$ cat config.mk
export PLATFORM = ihp-sg13g2
export DESIGN_NAME = pipe_stage_skid_reg
export DESIGN_NICKNAME = d
export VERILOG_FILES = /design/src/rtl/pipe_pkg.sv /design/src/rtl/pipe_stage_skid_reg.sv
export SDC_FILE = /design/constraint.sdc
export NUM_CORES = 1
export LEC_CHECK = 0
export BUFFER_PORTS_ARGS = -buffer_cell sg13g2_buf_4
export CAP_MARGIN = 20
export CORE_MARGIN = 20
export CORE_UTILIZATION = 57
export DETAILED_ROUTE_END_ITERATION = 10
export PLACE_DENSITY_LB_ADDON = 0.05
export SLEW_MARGIN = 20
export SYNTH_ARGS = -nofsm -noshare
export SYNTH_HDL_FRONTEND = slang
export SYNTH_SLANG_ARGS = --single-unit
$ cat constraint.sdc
create_clock -name clk_i -period 1.4 [get_ports clk_i]
set_input_delay 0.21 -clock clk_i [delete_from_list [all_inputs] [get_ports clk_i]]
set_output_delay 0.21 -clock clk_i [all_outputs]
set_load 0.01 [all_outputs]
$ cat src/rtl/pipe_pkg.sv
// Shared definitions for the inter-stage pipeline registers.
//   - state_e      : occupancy-encoded state of a skid-buffered stage register
//   - EXMEM_*_W    : default control/data widths for the EX/MEM boundary
//   - EXMEM_*_LSB  : bit offsets used when packing the EX/MEM data field
package pipe_pkg;

  // The encoding doubles as the held-entry count, so it is exported
  // unchanged as occupancy.
  typedef enum logic [1:0] {
    ST_EMPTY = 2'd0,
    ST_ONE   = 2'd1,
    ST_TWO   = 2'd2
  } state_e;

  localparam int EXMEM_CTRL_W = 6;
  localparam int EXMEM_DATA_W = 134;

  // EX/MEM data layout, LSB first:
  //   pc_add4[31:0] | zero | rd_index[4:0] | rt_data[31:0] | alu_result[31:0] | instr[31:0]
  localparam int EXMEM_PC_ADD4_LSB = 0;
  localparam int EXMEM_ZERO_BIT    = 32;
  localparam int EXMEM_RD_IDX_LSB  = 33;
  localparam int EXMEM_RT_DATA_LSB = 38;
  localparam int EXMEM_ALU_RES_LSB = 70;
  localparam int EXMEM_INSTR_LSB   = 102;

endpackage

$ cat src/rtl/pipe_stage_skid_reg.sv
// Pipeline stage register with a 2-entry skid buffer.
//
// Handshake: an entry moves across a port on every rising edge where both
// valid and ready are high (accept = in_valid_i & in_ready_o upstream,
// pop = out_valid_o & out_ready_i downstream). valid never depends on ready,
// and in_ready_o is decoded from the state register only, so there is no
// combinational path from out_ready_i to in_ready_o.
//
// Ports:
//   clk_i        clock, rising edge
//   rst_i        synchronous active-low reset (overrides everything)
//   flush_i      synchronous flush, drops all held entries and any accept
//   in_valid_i   upstream entry valid
//   in_ready_o   stage can take an entry (state != TWO)
//   in_ctrl_i    upstream control field
//   in_data_i    upstream data field
//   out_valid_o  main entry valid (state != EMPTY)
//   out_ready_i  downstream takes the main entry
//   out_ctrl_o   main control field, zero whenever empty
//   out_data_o   main data field
//   occupancy_o  held entries (0..2), equal to the state encoding
module pipe_stage_skid_reg
  import pipe_pkg::*;
#(
  parameter int CTRL_W              = EXMEM_CTRL_W,
  parameter int DATA_W              = EXMEM_DATA_W,
  parameter bit CLEAR_DATA_ON_FLUSH = 1'b1
) (
  input  logic              clk_i,
  input  logic              rst_i,
  input  logic              flush_i,
  input  logic              in_valid_i,
  output logic              in_ready_o,
  input  logic [CTRL_W-1:0] in_ctrl_i,
  input  logic [DATA_W-1:0] in_data_i,
  output logic              out_valid_o,
  input  logic              out_ready_i,
  output logic [CTRL_W-1:0] out_ctrl_o,
  output logic [DATA_W-1:0] out_data_o,
  output logic [1:0]        occupancy_o
);

  state_e            r_state;
  logic [CTRL_W-1:0] r_main_ctrl;
  logic [DATA_W-1:0] r_main_data;
  logic [CTRL_W-1:0] r_skid_ctrl;
  logic [DATA_W-1:0] r_skid_data;

  state_e            w_state_nxt;
  logic [CTRL_W-1:0] w_main_ctrl_nxt;
  logic [DATA_W-1:0] w_main_data_nxt;
  logic [CTRL_W-1:0] w_skid_ctrl_nxt;
  logic [DATA_W-1:0] w_skid_data_nxt;
  logic              w_accept;
  logic              w_pop;

  assign out_valid_o = (r_state != ST_EMPTY);
  assign in_ready_o  = (r_state != ST_TWO);
  assign occupancy_o = r_state;
  assign out_ctrl_o  = r_main_ctrl;
  assign out_data_o  = r_main_data;

  assign w_accept = in_valid_i & in_ready_o;
  assign w_pop    = out_valid_o & out_ready_i;

  always_comb begin
    w_state_nxt     = r_state;
    w_main_ctrl_nxt = r_main_ctrl;
    w_main_data_nxt = r_main_data;
    w_skid_ctrl_nxt = r_skid_ctrl;
    w_skid_data_nxt = r_skid_data;

    if (flush_i) begin
      // Bubble insertion: any accept this cycle is dropped. A pop this cycle
      // has already been taken by downstream, the rest is discarded.
      w_state_nxt     = ST_EMPTY;
      w_main_ctrl_nxt = '0;
      w_skid_ctrl_nxt = '0;
      if (CLEAR_DATA_ON_FLUSH) begin
        w_main_data_nxt = '0;
        w_skid_data_nxt = '0;
      end
    end else begin
      unique case (r_state)
        ST_EMPTY: begin
          if (w_accept) begin
            w_state_nxt     = ST_ONE;
            w_main_ctrl_nxt = in_ctrl_i;
            w_main_data_nxt = in_data_i;
          end
        end
        ST_ONE: begin
          if (w_accept && w_pop) begin
            w_main_ctrl_nxt = in_ctrl_i;
            w_main_data_nxt = in_data_i;
          end else if (w_accept) begin
            w_state_nxt     = ST_TWO;
            w_skid_ctrl_nxt = in_ctrl_i;
            w_skid_data_nxt = in_data_i;
          end else if (w_pop) begin
            // Going empty: clear ctrl so no enables leak downstream as a
            // bubble; data is left as-is.
            w_state_nxt     = ST_EMPTY;
            w_main_ctrl_nxt = '0;
          end
        end
        ST_TWO: begin
          // in_ready_o is low here, so only a pop can happen.
          if (w_pop) begin
            w_state_nxt     = ST_ONE;
            w_main_ctrl_nxt = r_skid_ctrl;
            w_main_data_nxt = r_skid_data;
            w_skid_ctrl_nxt = '0;
          end
        end
        default: begin
          w_state_nxt     = ST_EMPTY;
          w_main_ctrl_nxt = '0;
          w_skid_ctrl_nxt = '0;
        end
      endcase
    end
  end

  always_ff @(posedge clk_i) begin
    if (!rst_i) begin
      r_state     <= ST_EMPTY;
      r_main_ctrl <= '0;
      r_main_data <= '0;
      r_skid_ctrl <= '0;
      r_skid_data <= '0;
    end else begin
      r_state     <= w_state_nxt;
      r_main_ctrl <= w_main_ctrl_nxt;
      r_main_data <= w_main_data_nxt;
      r_skid_ctrl <= w_skid_ctrl_nxt;
      r_skid_data <= w_skid_data_nxt;
    end
  end

endmodule

==> results of run 1 <==
per-stage QoR:
stage | setup slack (ns) | instance area, um^2 | util | hold slack, ns | cells
after global routing | 0.000631 | 34800 | 0.757 | 0.0377 | 2145
after CTS | 0.0119 | 34700 | 0.755 | 0.0462 | 2143
final | 0.100 | 34800 | 0.757 | 0.0743 | 2145
after global placement | 0.120 | 32600 | 0.710 | 0.283 | 2091
after detailed placement | 0.0466 | 32600 | 0.710 | 0.290 | 2093
after floorplan | 0.316 | 29000 | - | 0.273 | 1721
layer usage:
metal	GRT usage	vias up	wire length [um]
Metal5	0	-	0
Metal1	-	6094	-
Metal4	0	0	1230
Metal2	0.271	5124	30100
Metal3	0.168	187	23700
cell usage in the layout, fill, tap and decap left out, drive strengths merged:
cell and n:
buf 542, mux2 134, o21ai 9, nor2 281
nand2b 6, a22oi 2, dfrbpq 282, or2 1
xor2 1, nand2 284, nand3b 1, a21oi 156
nor3 141, inv 9, nand3 7, tiehi 282
and2 2, nor2b 5
how the worst min path moves through the flow:
| stage | start | endpoint | slack, ns | depth (start not counted) |
|---|---|---|---|---|
| detailed placement | r_skid_data[133]$_SDFFE_PP0P_ | r_skid_data[133]$_SDFFE_PP0P_ | 0.29 | 2 |
| global route | in_data_i[99] | r_skid_data[99]$_SDFFE_PP0P_ | 0.04 | 3 |
| CTS | in_data_i[91] | r_skid_data[91]$_SDFFE_PP0P_ | 0.05 | 3 |
| floorplan | r_skid_ctrl[0]$_SDFFE_PP0P_ | r_skid_ctrl[0]$_SDFFE_PP0P_ | 0.27 | 2 |
| global placement | r_skid_data[56]$_SDFFE_PP0P_ | r_skid_data[56]$_SDFFE_PP0P_ | 0.28 | 2 |
| finish | in_data_i[100] | r_skid_data[100]$_SDFFE_PP0P_ | 0.07 | 3 |
sequential cells by signal, summed over array words and instances (netlist names):
| register | flops |
|---|---|
| out_data_o | 134 |
| r_skid_data | 134 |
| out_ctrl_o | 6 |
| r_skid_ctrl | 6 |
| occupancy_o | 2 |
timing repair:
action	CTS	global route
setup buffers	0	2
resized for setup	1	18
pin swaps	0	0
setup endpoints to repair	1	100
worst max-delay path: cells and delay by family, from the launching register on:
kind            cells  cell delay (ns)
buf+inv             4             0.54
flops               1             0.24
simple gates        3             0.24
compound gates      1             0.13
area by class of cell:
| class | instances | area, um^2 |
|---|---|---|
| fillers | 1948 | 11200 |
| repair buffers | 492 | 6010 |
| flip-flops and latches | 282 | 13800 |
| inverters | 9 | 49.0 |
| multi-input cells | 1030 | 10800 |
| tie cells | 282 | 2050 |
| clock buffers | 50 | 2070 |
logic make-up after synthesis:
kind of cell | synth area share
buffers and inverters | 0.0885
and+or+nand+nor | 0.240
AOI/OAI and AO/OA | 0.0686
xor gates and xnor gates | 0.000538
DFF | 0.512
muxes | 0.0902
other | 0.000269
power by group:
part           switching (mW)  internal [mW]  total (mW)
sequential             0.0887           11.2        11.3
clock                    2.40           4.71        7.11
combinational           0.795          0.727        1.52
==> results.md, run 1 <==
- Status: finished clean
- Post-synth top cells: dfrbpq_1 (282), nand2_1 (224), nor2_1 (221)
- Clk slew on worst S/H paths: 0.03 ns
- Share of cells above drive strength 1: 0.309
- Layout area overhead: 28.9%
- IO Count: 289
- F_max: 770 MHz
- Cells along the critical path: buf_4, nand2b_1, a22oi_1, buf_8, buf_2, buf_1, nor2_1, nor3_1
- CTS tree: built
- Grt ovf: 0
- Drt wl/cell: 25.7 um
- Clock Path Buffers: 3
- 1st-pass router iterations: 5
- Pins Over Slew Limit: 0
- Worst vdd ir: 16.4 mV
- Total Nets Final: 2,287
- GPL Wtd Cong: 0.551
- Drt via density: 5.32
- Largest cells by area after synthesis: dfrbpq_1 (51%), mux2_1 (9.0%), nand2_1 (6.0%), nor2_1 (5.9%), nor3_2 (3.6%)
- Vias in the first global route: 12.2k
- Total GRT Usage: 0.107
- RSZ-0062 raised after global routing: no
- Crit start category: flip-flop
- Initial antenna violation count: 0
- CP Launch Point: occupancy_o[0]$_SDFFE_PP0P_
- Cts hold-fix bufs: 0
- Fin. Hold Viols: 0
- DRC: 0
- Maxcap violations: 0
- Worst hold path type: primary input to flip-flop
- Die Wd: 258 um
- Clk Latency, worst-skew pair: 0.30 ns
- Max stage delay on crit path: 0.24 ns
- Syn. warnings: 1
- Leak: 958 nW
- DP HPWL: 44.5 mm
- Ant diodes: 0
- Yosys top cell area share: 0.512
- Slowest CP cell: dfrbpq_1
- H-tree levels: 3
- Synth area leader: dfrbpq_1
- Distinct cells, synth: 29
- I/O Buffers: 288
- Tot Pwr: 19.9 mW
- Avg Cell Area, Syn: 18.7 um^2
- Routed vias: 11.4k
- Setup violations, final: 0
- CTS sink count: 282
- R2R Path Start: occupancy_o[0]$_SDFFE_PP0P_
- Die area: 66,300 um^2
- Syn Std Cell Area: 27,000 um^2
- Total wire length: 55.0 mm
- Synth Register Bits: 282
- Seq/Total Area, Yosys: 0.512
- CP Capture Point: out_data_o[21]$_SDFFE_PP0P_
- Root Driver: buf_8
- Relative slew slack: 0.883
- Row Count: 56
- Inserted Clock Buffers: 45
- Worst reg-to-reg path cell count: 8
- Worst-Margin Slew: 0.293 ns
- Flop2flop setup slack: 0.10 ns
- Largest net degree at the start of global routing: 9
- CORE AREA: 45,900 um^2
- PwrDens: 572 nW/um^2
- CP Class: flip-flop to flip-flop
- Post-route ant nets: 0
- Req. time, crit path: 1.56 ns
- Die Ht: 258 um
- Worst-path maximum fanout: 8
- Reg-to-Reg End: out_data_o[21]$_SDFFE_PP0P_
- Syn Inst Count: 1,440
- CP endpoint kind: flip-flop
- Well Taps: 0
- Crit path time final: 1.30 ns
- Setup clock skew after layout: 0.00677 ns
- Final worst-path cycle share: 0.928
- Max-fanout violation count: 0
- Top-count cell post-synth: dfrbpq_1
- Setup TNS: 0 ns
- DR iter-0 viols: 552
- Ys flop type: dfrbpq_1
- First-pass GRT wire length: 83.9 mm
- CP arrival: 1.45 ns
- Initial Utilization: 0.587
(Power assumes the default switching activity.)
==> inputs of run 2 (changes only) <==
--- a/config.mk
+++ b/config.mk
@@ -7,8 +7,10 @@
 export LEC_CHECK = 0
 export BUFFER_PORTS_ARGS = -buffer_cell sg13g2_buf_4
 export CAP_MARGIN = 20
+export CELL_PAD_IN_SITES_DETAIL_PLACEMENT = 0
+export CELL_PAD_IN_SITES_GLOBAL_PLACEMENT = 1
 export CORE_MARGIN = 20
-export CORE_UTILIZATION = 57
+export CORE_UTILIZATION = 42
 export DETAILED_ROUTE_END_ITERATION = 10
 export PLACE_DENSITY_LB_ADDON = 0.05
 export SLEW_MARGIN = 20
==> run 2 against run 1 <==
Effect of this change:
- critical path depth unchanged
- setup slack improved by 0.025 ns
- first-iteration DRC count decreased by 47%
- hold slack got worse by 0.0046 ns
- global-route usage decreased by 2.4 points
- via count decreased by 4.5%
- critical endpoint is now out_data_o[126]$_SDFFE_PP0P_
- largest cell class unchanged
- highest routed layer unchanged
==> results.md, run 2 (synthesis results as in run 1) <==
- Setup violations, final: 0
- Commonest cells after routing, fill and taps aside: buf_4 (301), tiehi (282), dfrbpq_1 (281)
- Die Wd: 293 um
- First-pass GRT wire length: 84.1 mm
- Drt wl/cell: 25.8 um
- Clock Path Buffers: 3
- Total wire length: 55.2 mm
- Ant diodes: 0
- Crit start category: flip-flop
- DRC: 0
- DP Worst Slack: 0.0470 ns
- Worst vdd ir: 13.1 mV
- GPL Wtd Cong: 0.521
- Root Driver: buf_8
- Metal4 wire length: 315 um
- Initial Utilization: 0.427
- Layout fillers: 3,451
- Clk Latency, worst-skew pair: 0.31 ns
- Clk slew on worst S/H paths: 0.03 ns
- Max-fanout violation count: 0
- CP Class: flip-flop to flip-flop
- Total GRT Usage: 0.0832
- Total Nets Final: 2,284
- F_max: 785 MHz
- CTS sink count: 282
- CP arrival: 1.45 ns
- Setup clock skew after layout: 0.00934 ns
- Final worst-path cycle share: 0.910
- DR iter-0 viols: 293
- Largest net degree at the start of global routing: 9
- Die area: 86,100 um^2
- Post-route ant nets: 0
- Setup WS post-layout: 0.125 ns
- Setup TNS: 0 ns
- RSZ-0062 raised after global routing: no
- Metal3 wire length: 25.4 mm
- CP endpoint kind: flip-flop
- Drt via density: 5.08
- Initial antenna violation count: 0
- Inserted Clock Buffers: 45
- Pins Over Slew Limit: 0
- 1st-pass router iterations: 4
- Die Ht: 293 um
- PwrDens: 570 nW/um^2
- Metal2 Wirelength: 29.6 mm
- Share of cells above drive strength 1: 0.312
- CORE AREA: 63,100 um^2
- Routed vias: 10.9k
- Commonest non-fill, non-tap cell in the layout: buf_4
- H-tree levels: 3
- Worst-path maximum fanout: 8
- Maxcap violations: 0
- Row Count: 66
- Vias in the first global route: 12.1k
- Grt ovf: 0
- Relative slew slack: 0.877
- Util after Layout: 0.556
- CTS tree: built
- Crit path time final: 1.27 ns
- Worst-Margin Slew: 0.308 ns
- I/O Buffers: 288
- Layout area overhead: 30.0%
- Worst hold path type: primary input to flip-flop
- Well Taps: 0
- Req. time, crit path: 1.57 ns
- Fin. Hold Viols: 0
- Leak: 1990 nW
- DP HPWL: 44.5 mm
- IO Count: 289
- Worst reg-to-reg path cell count: 8
- Status: finished clean
- Hold depth: 3
==> run 2: worst max-delay path: stages, from the launching register on <==
cell      delay (ns)
dfrbpq_1        0.26
nand2b_1        0.13
buf_1           0.11
buf_8           0.10
buf_1           0.12
buf_2           0.16
mux2_1          0.16
nor2_1          0.04
nor3_1          0.08
==> run 2: stage by stage <==
stage | power [mW] | hold slack [ns] | instance area (um^2) | instances
finish | 20.0 | 0.0697 | 35100 | 2142
global route | 20.6 | 0.0205 | 35100 | 2142
CTS | 20.1 | 0.0281 | 35000 | 2140
detailed placement | 12.9 | 0.289 | 33000 | 2089
global placement | 12.9 | 0.284 | 33000 | 2089
floorplan | 12.2 | 0.273 | 29000 | 1721
==> run 2: metal layers <==
layer   up-vias  track usage  share of wire
Metal5        -            0              0
Metal4        0      0.00105         0.0057
Metal3       37        0.141           0.46
Metal2     4754        0.196           0.54
Metal1     6097            -              -
==> run 2: worst paths after layout <==
kind | from | end | slack, ns
min | in_data_i[121] | r_skid_data[121]$_SDFFE_PP0P_ | 0.07
min reg2reg | r_skid_ctrl[4]$_SDFFE_PP0P_ | r_skid_ctrl[4]$_SDFFE_PP0P_ | 0.29
max | occupancy_o[1]$_SDFFE_PP0P_ | out_data_o[126]$_SDFFE_PP0P_ | 0.13
max reg2reg | occupancy_o[1]$_SDFFE_PP0P_ | out_data_o[126]$_SDFFE_PP0P_ | 0.13
==> run 2: final cells by class <==
cell class                 count  area, um^2  share of cell area
inverter                       9        49.0             0.00140
clock buffer                  50        2070              0.0591
multi-input combinational   1030       10800               0.307
tie                          282        2050              0.0584
timing repair buffer         489        6320               0.180
sequential                   282       13800               0.394
==> run 2: where the power goes <==
group / total, mW / internal, mW / switching, mW
clock network: 7.17 / 4.71 / 2.46
logic: 1.54 / 0.767 / 0.776
registers: 11.3 / 11.2 / 0.0893
total: 20.0 / 16.6 / 3.32
==> run 2: repair_timing <==
action,4_1_cts,5_1_grt
hold buffers,0,0
endpoints found under the setup margin,1,47
pin swaps,0,1
gates resized for setup,0,4
setup buffers,1,2
